### src/rtl/mips_fetch_pkg.sv
// Shared definitions for the instruction-fetch sequencer: FSM encoding and PC constants.
package mips_fetch_pkg;

    typedef enum logic [1:0] {
        IDLE  = 2'd0,
        FETCH = 2'd1,
        HOLD  = 2'd2,
        EXC   = 2'd3
    } fetch_state_t;

    localparam logic [31:0] PC_STEP            = 32'd4;
    localparam logic [31:0] DEFAULT_EXC_VECTOR = 32'd64;

endpackage

### src/rtl/fetch_fault_chk.sv
// Flags a fetch address that is not word-aligned or lies outside the populated instruction space.
module fetch_fault_chk #(
    parameter logic [31:0] IMEM_BYTES = 32'd80
) (
    input  logic [31:0] pc,
    output logic        illegal
);

    assign illegal = (pc[1:0] != 2'b00) || (pc >= IMEM_BYTES);

endmodule

### src/rtl/imem_fetch_ctrl.sv
// Instruction-fetch sequencer: owns the PC, registers fetched words into a one-entry IF/ID stage,
// and applies redirects, exception requests and fetch-fault vectoring.
module imem_fetch_ctrl
    import mips_fetch_pkg::*;
#(
    parameter logic [31:0] RESET_PC   = 32'd0,
    parameter logic [31:0] EXC_VECTOR = DEFAULT_EXC_VECTOR,
    parameter logic [31:0] IMEM_BYTES = 32'd80
) (
    input  logic        clk,
    input  logic        reset,
    input  logic        fetch_en,
    output logic [31:0] imem_pc,
    input  logic [31:0] imem_instruction,
    output logic        out_valid,
    input  logic        out_ready,
    output logic [31:0] out_instr,
    output logic [31:0] out_pc,
    input  logic        redirect_valid,
    input  logic [31:0] redirect_pc,
    input  logic        exc_req,
    input  logic [31:0] exc_pc,
    output logic [31:0] epc,
    output logic        fetch_fault,
    output logic [1:0]  state
);

    fetch_state_t state_q;
    logic [31:0]  pc_q;
    logic         illegal;
    logic         handshake;
    logic         stage_free;

    fetch_fault_chk #(
        .IMEM_BYTES(IMEM_BYTES)
    ) u_fault_chk (
        .pc     (pc_q),
        .illegal(illegal)
    );

    // Output handshake: a word transfers on any clock edge where out_valid and out_ready are
    // both 1; out_valid/out_pc/out_instr stay stable while out_valid=1 and out_ready=0.
    assign handshake  = out_valid && out_ready;
    assign stage_free = !out_valid || out_ready;

    assign imem_pc = pc_q;
    assign state   = state_q;

    always_ff @(posedge clk or negedge reset) begin
        if (!reset) begin
            state_q     <= IDLE;
            pc_q        <= RESET_PC;
            out_valid   <= 1'b0;
            out_instr   <= 32'd0;
            out_pc      <= 32'd0;
            epc         <= 32'd0;
            fetch_fault <= 1'b0;
        end else begin
            fetch_fault <= 1'b0;
            case (state_q)
                IDLE: begin
                    if (handshake) begin
                        out_valid <= 1'b0;
                    end
                    // An exception seen while paused is recorded but does not start fetching.
                    if (exc_req) begin
                        epc  <= exc_pc;
                        pc_q <= EXC_VECTOR;
                    end else begin
                        if (redirect_valid) begin
                            pc_q <= redirect_pc;
                        end
                        if (fetch_en) begin
                            state_q <= FETCH;
                        end
                    end
                end

                FETCH, HOLD: begin
                    if (exc_req) begin
                        epc       <= exc_pc;
                        out_valid <= 1'b0;
                        state_q   <= EXC;
                    end else if (redirect_valid) begin
                        pc_q      <= redirect_pc;
                        out_valid <= 1'b0;
                        state_q   <= FETCH;
                    end else if (!fetch_en) begin
                        if (handshake) begin
                            out_valid <= 1'b0;
                        end
                        state_q <= IDLE;
                    end else if (stage_free) begin
                        if (illegal) begin
                            epc         <= pc_q;
                            fetch_fault <= 1'b1;
                            out_valid   <= 1'b0;
                            state_q     <= EXC;
                        end else begin
                            out_instr <= imem_instruction;
                            out_pc    <= pc_q;
                            out_valid <= 1'b1;
                            pc_q      <= pc_q + PC_STEP;
                            state_q   <= FETCH;
                        end
                    end else begin
                        state_q <= HOLD;
                    end
                end

                EXC: begin
                    out_valid <= 1'b0;
                    pc_q      <= EXC_VECTOR;
                    if (exc_req) begin
                        epc <= exc_pc;
                    end else if (fetch_en) begin
                        state_q <= FETCH;
                    end else begin
                        state_q <= IDLE;
                    end
                end

                default: begin
                    state_q <= IDLE;
                end
            endcase
        end
    end

endmodule

### config.mk
export PLATFORM = ihp-sg13g2
export DESIGN_NAME = imem_fetch_ctrl
export DESIGN_NICKNAME = d
export VERILOG_FILES = /design/src/rtl/mips_fetch_pkg.sv /design/src/rtl/fetch_fault_chk.sv /design/src/rtl/imem_fetch_ctrl.sv
export SDC_FILE = /design/constraint.sdc
export NUM_CORES = 1
export LEC_CHECK = 0
export BUFFER_PORTS_ARGS = -buffer_cell sg13g2_buf_2
export CAP_MARGIN = 20
export CORE_ASPECT_RATIO = 0.6
export CORE_UTILIZATION = 45
export DETAILED_ROUTE_END_ITERATION = 10
export PLACE_DENSITY = 0.72
export SLEW_MARGIN = 20
export SYNTH_ARGS = -nofsm -noshare
export SYNTH_HDL_FRONTEND = slang
export SYNTH_HIERARCHICAL = 1
export SYNTH_SLANG_ARGS = --single-unit
export TNS_END_PERCENT = 50
### constraint.sdc
create_clock -name clk -period 2.75 [get_ports clk]
set_clock_uncertainty 0.1 [all_clocks]
set_input_delay 0.275 -clock clk [delete_from_list [all_inputs] [get_ports clk]]
set_output_delay 0.275 -clock clk [all_outputs]
set_load 0.02 [all_outputs]
# Word level (Yosys, flattened, before mapping)
# Cells that the tools add are included.
# totals
register_bits	132
inputBits	102
out_inout_bits	132
elab_cells	79
# op_classes
n_addsub	1
n_lt_le_gt_ge	1
n_eq_ne	17
muxes	38
bitwise	3
reduce_logical	12
# op_table
operator	n
2-to-1 mux 32 bit	13
one-hot mux 32 bit (3 select lines)	1
one-hot mux 32 bit (2 select lines)	1
adder 32 x 3 -> 32 bit (second input constant)	1
>= comparator 32 x 7 -> 1 bit (second input constant)	1
inequality test 3 bit (second input constant)	8
2-to-1 mux 2 bit	8
2-to-1 mux 1 bit	13
AND reduction 5 bit	2
inequality test 2 bit (second input constant)	4
one-hot mux 2 bit (3 select lines)	1
AND reduction 6 bit	1
inequality test 5 bit (second input constant)	1
== test 2 bit (second input constant)	2
OR reduction 2 bit	2
inverter 1 bit	3
one-hot mux 1 bit (3 select lines)	1
AND reduction 3 bit	1
== test 2 x 1 -> 1 bit (second input constant)	1
zero test 2 bit	1
logical OR 1 bit	2
inequality test 2 x 1 -> 1 bit (second input constant)	1
nonzero test 2 bit	1
logical AND 1 bit	1
zero test 1 bit	1

# Longest topological paths before layout
# Gate-level depths: netlist of the first run.
# logic_depth
depth_word	8
mapped_depth	10

# Modules after synthesis
# The synthesis of the first run kept the hierarchy.
# by_module_without_submodules
mod	instances	cells_each	area_per_inst_um2	seq_area_each_um2
imem_fetch_ctrl	1	621	11806.9	6466.5
fetch_fault_chk	1	11	168.7	0.0

# Worst setup path before layout of the first run
# OpenSTA, ideal clock, no wires.
# synth_path
path_type	flip-flop to flip-flop
startpoint	register pc_q[16] (netlist: imem_pc[16])
endpoint	register pc_q[12] (netlist: imem_pc[12])
setup_ns	0.126
t_arrival_ns	1.375
required_ns	2.524
setup_slack_ns	1.148
path_stages_with_launch	11
period_less_slack_ns	1.602
cell_sequence	dfrbpq_1 > nor4_2 > nand4_1 > or2_1 > nand2b_1 > or4_1 > and4_2 > buf_4 > buf_2 > o21ai_1 > o21ai_1
# synth_between
elab_chain_len	4
# synth_rtl
item	line	rtl
from (decl)	imem_fetch_ctrl.sv:29	logic [31:0] pc_q;
from (signal assigned)	imem_fetch_ctrl.sv:71	pc_q <= redirect_pc;
from (signal assigned)	imem_fetch_ctrl.sv:85	pc_q <= redirect_pc;
from (signal assigned)	imem_fetch_ctrl.sv:103	pc_q <= pc_q + PC_STEP;
>= comparator 32 x 7 -> 1 bit	fetch_fault_chk.sv:9	assign illegal = (pc[1:0] != 2'b00) || (pc >= IMEM_BYTES);
logical OR 1 bit	fetch_fault_chk.sv:9	
named net illegal	imem_fetch_ctrl.sv:30	logic illegal;
inequality test 3 bit (no source line)	n/a	
AND reduction 5 bit (no source line)	n/a	
# The timed path passes the listed nets, and every way through them passes these cells.
# A chain may end at the register's enable or synchronous reset.

# Worst setup path in the final report of the first run
# layout_path
startpoint	register pc_q[16] (netlist: imem_pc[16])
endpoint	register pc_q[8] (netlist: imem_pc[8])
# The elaborated chain is that of the path after synthesis.

==> flow_summary.json, run 1 <==
{
  "status": "finished, violations left",
  "violations": "max-fanout violations",
  "gp_congestion": 0.5534,
  "h-tree-depth": 5,
  "setup_viol_count_final": 0,
  "wl_um": 32140,
  "clockRootBuffer": "buf_8",
  "preCtsSetupSlack_ps": 735.2,
  "grt_pass1_wl_um": 47660,
  "fin_crit_ps": 2096,
  "layout.nets": 1088,
  "whs_ps": 21.51,
  "grt_overflow": 0,
  "ys.warnings.count": 4,
  "pin_count": 234,
  "grt_max_degree": 17,
  "area_growth_pct": 35.65,
  "fp.dieArea_um2": 39630,
  "grt_pass1_vias": 6339,
  "tns_ps": 0,
  "drt-initial-drc-count": 296,
  "wire_per_inst_um": 32.53,
  "max_cap_violations": 0,
  "drv_fanout": 1,
  "critPathCapture": "imem_pc[8]$_DFFE_PN0P_",
  "reg2reg_from": "imem_pc[16]$_DFFE_PN0P_",
  "layout_setup_ws_ps": 654.4,
  "synthTopCellsByArea": "dfrbpq_1 (54%), mux2_1 (12%), o21ai_1 (6.3%)",
  "drive_gt1_frac": 0.3067,
  "insertion_delay_ps": 370,
  "synth_cell_types": 33,
  "pwr_density_cell_nw_per_um2": 411.3,
  "timing.final.crit_share": 0.7620,
  "pwr-share-seq": 0.471,
  "antenna_found_initial": 0,
  "clock_path_buffers": 3,
  "yosys.area.top_type": "dfrbpq_1",
  "slew_headroom": 0.8366,
  "instances_no_fill": 988,
  "io_buffers": 233,
  "peakVddDrop_v": 0.007354,
  "clk_pin_slew_ps": 30,
  "ff2ff_setup_slack_ps": 650,
  "worst_setup_path_end_kind": "flip-flop",
  "via_per_inst": 6.214,
  "die_h_um": 161.4,
  "drc": 0,
  "cp.required_ps": 2890,
  "ys_seq_elements": 132,
  "place_hpwl_um": 24600,
  "taps": 0,
  "num_vias": 6139,
  "postRouteAntennaNets": 0,
  "critical_path_class": "reg -> reg",
  "holdBufCountCts": 33,
  "rsz0062_at_grt": "no",
  "track_usage": 0.1059,
  "leakage_uw": 0.7667,
  "comb_power_share": 0.162,
  "design.core.area_um2": 26230,
  "drv_slew": 0,
  "yosys-top-cells-count": "dfrbpq_1 (132), o21ai_1 (83), mux2_1 (82)",
  "startpoint_type": "flip-flop",
  "place_area_um2": 14130,
  "tightest_slew_ps": 409.8,
  "cts_tree": "built",
  "ys.flop_type": "dfrbpq_1",
  "crit_path_start": "imem_pc[16]$_DFFE_PN0P_",
  "firstDrtPassIters": 4,
  "hold_viol": 0,
  "yosysMostFrequentCell": "dfrbpq_1",
  "min_path_type": "in -> reg",
  "swShare": 0.2341,
  "syn_area_per_cell_um2": 18.95,
  "r2r-end": "imem_pc[8]$_DFFE_PN0P_",
  "p_int_uw": 5117,
  "design_area_um2": 16250,
  "rr_worst_depth": 11,
  "start_util": 0.4567,
  "switchingPower_uw": 1564,
  "cts_setup_buffers": 0,
  "clock_sinks": 132,
  "fp-row-count": 33,
  "synthesis.area_um2": 11980,
  "cts_buffers": 49,
  "syn_nets": 734,
  "fmax_mhz": 477.2,
  "place_inst": 899,
  "clkPwrFrac": 0.367,
  "yosysTopAreaCellShare": 0.5400,
  "antennaDiodeCount": 0,
  "cp_max_fo": 8,
  "fp.dieW_um": 245.6,
  "cts_resized": 0,
  "synth-seq-area-share": 0.5400,
  "arrival_ps": 2240,
  "syn_inst": 632
}
-- critical path, cell delays in order, from the launching register on --
cell      delay (ps)
dfrbpq_1         240
nor4_2           180
nand4_1          190
or2_1            160
nand2b_1         150
or4_1            200
and4_2           160
buf_2            140
buf_2            120
buf_1            150
o21ai_1          120
o21ai_1           50
-- area by class of cell --
type | instances | area (µm²)
fillers | 1278 | 9979
clock inverters | 4 | 21.77
flip-flops and latches | 132 | 6467
inverters | 19 | 108.9
multi-input cells | 428 | 4772
clock buffers | 49 | 1504
repair buffers | 356 | 3373
-- state kept, by name (all words and copies together) (netlist names) --
register     cells
epc             32
imem_pc         32
out_instr       32
out_pc          32
state            2
fetch_fault      1
out_valid        1
-- layer usage --
layer / GRT usage / wire [µm] / vias up
Metal4: 0.002132 / 1036 / 0
Metal3: 0.1787 / 14900 / 173
Metal5: 0 / 0 / -
Metal2: 0.2507 / 16210 / 2890
Metal1: - / - / 3076
-- worst min path at each step --
stage                           start                      end  slack, ps  depth (start not counted)
2_1_floorplan  out_pc[10]$_DFFE_PN0P_   out_pc[10]$_DFFE_PN0P_        220                          2
3_3_place_gp   out_pc[21]$_DFFE_PN0P_   out_pc[21]$_DFFE_PN0P_        170                          2
6_report                   exc_pc[22]      epc[22]$_DFFE_PN0P_         20                          3
5_1_grt               redirect_pc[10]  imem_pc[10]$_DFFE_PN0P_          8                          3
3_5_place_dp   out_pc[19]$_DFFE_PN0P_   out_pc[19]$_DFFE_PN0P_        180                          2
4_1_cts                    exc_pc[13]      epc[13]$_DFFE_PN0P_       0.08                          3
-- power by group through the flow --
stage	logic, µW	registers (µW)	clock network, µW
global placement	1040	3160	0
finish	1080	3150	2450
detailed placement	1050	3160	0
global route	1170	3180	2570
CTS	1080	3140	2460
floorplan	484	3260	0
-- cell families after synthesis --
group / share of synthesized area
xor gates and xnor gates: 0.001212
muxes: 0.1259
buffers and inverters: 0.06166
DFF: 0.5400
AOI/OAI and AO/OA: 0.1157
and+or+nand+nor: 0.1556
-- cells in the final DEF (no fill, tap or decap), types with 2 or more instances in the layout --
| cell type | count |
|---|---|
| nand2b_1 | 3 |
| dfrbpq_1 | 132 |
| mux2_1 | 82 |
| buf_8 | 34 |
| and4_1 | 2 |
| a21oi_1 | 25 |
| nor2_1 | 40 |
| and2_1 | 21 |
| inv_2 | 3 |
| nor4_2 | 7 |
| nor4_1 | 4 |
| a22oi_1 | 31 |
| nand3_1 | 21 |
| buf_16 | 16 |
| nand4_1 | 19 |
| o21ai_1 | 83 |
| nor3_1 | 10 |
| or2_1 | 3 |
| inv_1 | 20 |
| buf_2 | 238 |
| buf_1 | 79 |
| a221oi_1 | 3 |
| and3_1 | 4 |
| a21o_1 | 2 |
| buf_4 | 2 |
| nor2b_1 | 7 |
| or4_1 | 6 |
| nand2_1 | 48 |
| nand3b_1 | 2 |
| dlygate4sd3_1 | 36 |
-- per-stage QoR --
stage / power [µW] / util
after floorplan: 3741 / -
after global placement: 4196 / 0.5389
after detailed placement: 4208 / 0.5389
after CTS: 6685 / 0.6176
after global routing: 6916 / 0.6195
final: 6682 / 0.6195
Note: power is estimated with default switching activity, not from simulation.
==> run 2: changes to the inputs <==
ABC_AREA = 1   (was not set)
PLACE_DENSITY = 0.73   (was 0.72)
clock period = 2 ns   (was 2.75 ns; I/O delays follow)
==> flow_summary.json, run 2 <==
{
  "wl_metal4_um": 1706,
  "rr_worst_depth": 14,
  "whs_path_depth": 5,
  "synthTopCellsByArea": "dfrbpq_1 (57%), nand2_1 (6.9%), o21ai_1 (6.2%)",
  "io_buffers": 233,
  "timing.final.crit_share": 1.054,
  "antenna_found_initial": 0,
  "startpoint_type": "flip-flop",
  "status": "finished, violations left",
  "arrival_ps": 2260,
  "cts_buffers": 49,
  "h-tree-depth": 5,
  "yosysTopAreaCellShare": 0.5708,
  "metal3_length_um": 15690,
  "track_usage": 0.1166,
  "final_util": 0.6955,
  "syn_nets": 793,
  "cts_tree": "built",
  "setup_viol_count_final": 6,
  "ys_seq_elements": 132,
  "synth-seq-area-share": 0.5708,
  "fmax_mhz": 474.4,
  "instances_no_fill": 1147,
  "pwr_density_cell_nw_per_um2": 664.1,
  "max_cap_violations": 0,
  "clockRootBuffer": "buf_8",
  "fp.dieW_um": 239.8,
  "tightest_slew_ps": 304.1,
  "grt_pass1_wl_um": 49140,
  "leakage_uw": 0.6331,
  "area_growth_pct": 51.84,
  "cp_max_fo": 4,
  "taps": 0,
  "insertion_delay_ps": 370,
  "syn_area_per_cell_um2": 16.40,
  "pin_count": 234,
  "ys.flop_type": "dfrbpq_1",
  "num_vias": 6610,
  "final_cell_mix": "buf_2 (243), dfrbpq_1 (128), nand2_1 (104)",
  "min_path_type": "in -> reg",
  "syn_inst": 691,
  "clk_pin_slew_ps": 30,
  "place_hpwl_um": 24100,
  "yosys.area.top_type": "dfrbpq_1",
  "grt_overflow": 0,
  "drv_fanout": 1,
  "hold_viol": 0,
  "yosys-top-cells-count": "dfrbpq_1 (132), nand2_1 (108), o21ai_1 (77)",
  "power_uw": 11420,
  "gp_congestion": 0.5612,
  "worst_setup_path_end_kind": "flip-flop",
  "firstDrtPassIters": 4,
  "grt_pass1_vias": 6628,
  "drt-initial-drc-count": 384,
  "synth_cell_types": 23,
  "wl_um": 33730,
  "drc": 0,
  "peakVddDrop_v": 0.02699,
  "whs_ps": 65.21,
  "clock_path_buffers": 3,
  "final_common_cell": "buf_2",
  "slew_headroom": 0.8787,
  "cp.required_ps": 2150,
  "design_area_um2": 17200,
  "critical_path_class": "reg -> reg",
  "antennaDiodeCount": 0,
  "die_h_um": 157.9,
  "wire_per_inst_um": 29.40,
  "yosysMostFrequentCell": "dfrbpq_1",
  "postRouteAntennaNets": 0,
  "via_per_inst": 5.763,
  "violations": "max-fanout violations, negative setup slack",
  "layout.nets": 1246,
  "fp-row-count": 32,
  "layout_setup_ws_ps": -107.8,
  "fin_crit_ps": 2108,
  "rsz0062_at_grt": "yes",
  "start_util": 0.4580,
  "ys.warnings.count": 4,
  "drive_gt1_frac": 0.3043,
  "drv_slew": 0,
  "place_inst": 984,
  "grt_max_degree": 17,
  "clock_sinks": 132,
  "drt-metal2-wl_um": 16290,
  "fp.dieArea_um2": 37870,
  "synthesis.area_um2": 11330,
  "design.core.area_um2": 24730,
  "place_area_um2": 13940
}
-- run 2: per-layer routing --
layer	global-route usage	up-vias	part of all wire
Metal1	-	3310	-
Metal2	0.2748	3068	0.48
Metal3	0.1933	227	0.47
Metal4	0.009682	5	0.051
Metal5	0	-	0.0013
-- run 2: through the flow --
stage / worst slack, ps / TNS [ps]
floorplan: -30.83 / -88.51
global placement: 41.08 / 0
detailed placement: -55.36 / -155.9
CTS: 3.767 / 0
global route: -265.9 / -1541
finish: -107.8 / -455.8
-- run 2: cell type report --
cell class | instances | area, µm²
clock buffers | 50 | 1511
clock inverters | 4 | 21.77
fillers | 1105 | 7532
inverters | 78 | 466.3
multi-input cells | 442 | 4142
flip-flops and latches | 132 | 6474
repair buffers | 441 | 4587
-- run 2: cell families after synthesis --
| logic type | after synthesis | synth area share |
|---|---|---|
| AOI/OAI and AO/OA | 170 | 0.1410 |
| buffers and inverters | 117 | 0.06647 |
| DFF | 132 | 0.5708 |
| muxes | 32 | 0.05125 |
| and+or+nand+nor | 240 | 0.1704 |
-- run 2: worst paths after layout --
kind | start | to | slack, ps
worst max-delay path | imem_pc[2]$_DFFE_PN0P_ | imem_pc[30]$_DFFE_PN0P_ | -110
worst min-delay path | redirect_pc[6] | imem_pc[6]$_DFFE_PN0P_ | 70
max in group asynchronous | reset | out_instr[22]$_DFFE_PN0P_ | 1190
min in group asynchronous | reset | imem_pc[12]$_DFFE_PN0P_ | 160
worst min register to register | out_pc[29]$_DFFE_PN0P_ | out_pc[29]$_DFFE_PN0P_ | 190
worst max register to register | imem_pc[2]$_DFFE_PN0P_ | imem_pc[30]$_DFFE_PN0P_ | -110
-- run 2: critical path, cell delays in order, from the launching register on --
cell and delay (ps):
dfrbpq_2 200, nand2_2 80, nor3_2 110, nand4_1 200, nor3_2 140, nand4_1 160, nor3_2 150, nand3_1 130
nor3_2 100, nand3_1 130, nor3_2 200, nand2_2 100, nand2_2 50, nand3_1 70, a21oi_1 80
-- run 2: where the power goes --
group          total [µW]  switching, µW  internal [µW]
registers            4870            374           4490
clock network        3390           1010           2380
logic                3170           2030           1140
-- run 2: what timing repair did --
item,in CTS,in global routing
hold buffers,99,0
endpoints found under the hold margin,99,0
pin swaps,1,2
setup buffers,4,6
gates resized for setup,0,14
setup endpoints to repair,5,10
==> run 3: changes to the inputs <==
clock period = 2.2 ns   (was 2 ns; I/O delays follow)
==> flow_summary.json, run 3 (synthesized netlist as in run 2, its figures left out) <==
{
  "arrival_ps": 2370,
  "place_area_um2": 13780,
  "fp.dieW_um": 239.8,
  "gp_congestion": 0.5681,
  "pwr_density_cell_nw_per_um2": 610.9,
  "clock_sinks": 132,
  "min_path_type": "in -> reg",
  "rr_worst_depth": 14,
  "tightest_slew_ps": 327.9,
  "cpMostUsedCell": "nor3_2",
  "fmax_mhz": 448.9,
  "whs_ps": 5.258,
  "final_cell_mix": "buf_2 (238), dfrbpq_1 (128), nand2_1 (106)",
  "worst_setup_path_end_kind": "flip-flop",
  "via_per_inst": 5.704,
  "ff2ff_setup_slack_ps": -30,
  "antennaDiodeCount": 0,
  "grt_max_degree": 17,
  "clk_pin_slew_ps": 20,
  "cts_tree": "built",
  "timing.final.crit_share": 1.013,
  "cp_max_fo": 4,
  "place_hpwl_um": 24150,
  "pin_count": 234,
  "start_util": 0.4580,
  "grt_overflow": 0,
  "final_common_cell": "buf_2",
  "clockRootBuffer": "buf_8",
  "design_area_um2": 16850,
  "grt_pass1_vias": 6647,
  "track_usage": 0.1138,
  "max_cap_violations": 0,
  "leakage_uw": 0.6427,
  "cts_buffers": 49,
  "r2r-end": "imem_pc[30]$_DFFE_PN0P_",
  "holdPathEnd": "imem_pc[7]$_DFFE_PN0P_",
  "hp-start": "redirect_pc[7]",
  "drc": 0,
  "cp.required_ps": 2340,
  "fp-row-count": 32,
  "design.core.area_um2": 24730,
  "io_buffers": 233,
  "slew_headroom": 0.8692,
  "peakVddDrop_v": 0.01865,
  "layout_setup_ws_ps": -27.79,
  "setup_viol_count_final": 3,
  "reg2reg_from": "imem_pc[2]$_DFFE_PN0P_",
  "firstDrtPassIters": 4,
  "drv_fanout": 1,
  "drive_gt1_frac": 0.2947,
  "wire_per_inst_um": 29.37,
  "drt-initial-drc-count": 366,
  "tns_ps": -42.12,
  "hold_viol": 0,
  "wl_um": 32980,
  "status": "finished, violations left",
  "startpoint_type": "flip-flop",
  "power_uw": 10290,
  "path_cells": "nand2_2, nor3_2, nand4_1, nor3_2, nand4_1, nor3_2, nand3_1, nor3_2, nand3_1, nor3_2, nand2_2, nand2_2, nand3_1, a21oi_1",
  "h-tree-depth": 5,
  "num_vias": 6406,
  "fin_crit_ps": 2228,
  "crit_slowest_cell": "nor3_2",
  "fp.dieArea_um2": 37870,
  "critical_path_class": "reg -> reg",
  "whs_path_depth": 3,
  "clock_path_buffers": 3,
  "rsz0062_at_grt": "yes",
  "insertion_delay_ps": 370,
  "postRouteAntennaNets": 0,
  "layout.nets": 1223,
  "drv_slew": 0,
  "grt_pass1_wl_um": 48180,
  "taps": 0,
  "violations": "max-fanout violations, negative setup slack",
  "antenna_found_initial": 0,
  "preCtsSetupSlack_ps": 59.62,
  "die_h_um": 157.9,
  "cp_slowest_stage_delay_ps": 210,
  "area_growth_pct": 48.75
}
-- run 3: routing by layer --
layer   vias up  share of wire  track usage  routed length (µm)
Metal1     3262              -            -                   -
Metal2     2971           0.49       0.2673               16060
Metal3      171           0.47       0.1928               15610
Metal4        2          0.040     0.004720                1304
Metal5        -        0.00012            0                   4
-- run 3: report_power, final --
group          switching (µW)  internal [µW]
clock                     906           2160
sequential                336           4080
combinational            1810            998
-- run 3: worst max-delay path by stage --
stage,from,endpoint,slack [ps],cells after the start
floorplan,imem_pc[2]$_DFFE_PN0P_,imem_pc[29]$_DFFE_PN0P_,140,14
global route,imem_pc[2]$_DFFE_PN0P_,imem_pc[30]$_DFFE_PN0P_,-170,14
global placement,imem_pc[2]$_DFFE_PN0P_,imem_pc[29]$_DFFE_PN0P_,120,14
finish,imem_pc[2]$_DFFE_PN0P_,imem_pc[30]$_DFFE_PN0P_,-30,14
CTS,imem_pc[2]$_DFFE_PN0P_,imem_pc[29]$_DFFE_PN0P_,10,14
detailed placement,imem_pc[2]$_DFFE_PN0P_,imem_pc[29]$_DFFE_PN0P_,60,14
-- run 3: cell type report --
class | count | area [µm²]
clock buffer | 49 | 1504
clock inverter | 4 | 21.77
fill | 1140 | 7882
inverter | 78 | 464.5
multi-input combinational | 442 | 4117
sequential | 132 | 6474
timing repair buffer | 418 | 4271
-- run 3: worst max-delay path, delay by kind of cell (launching register included) --
kind            cells  cell delay (ps)
flops               1              190
compound gates      1               90
simple gates       13             1720
-- run 3: per-stage QoR --
step | utilization | instances
floorplan | - | 691
global placement | 0.5573 | 970
detailed placement | 0.5573 | 970
CTS | 0.6771 | 1111
global route | 0.6813 | 1123
finish | 0.6813 | 1123
-- run 3: what timing repair did --
item / CTS / global route
endpoints found under the setup margin: 0 / 6
resized for setup: 0 / 7
setup buffers: 0 / 12
hold endpoints to repair: 89 / 0
hold buffers: 88 / 0
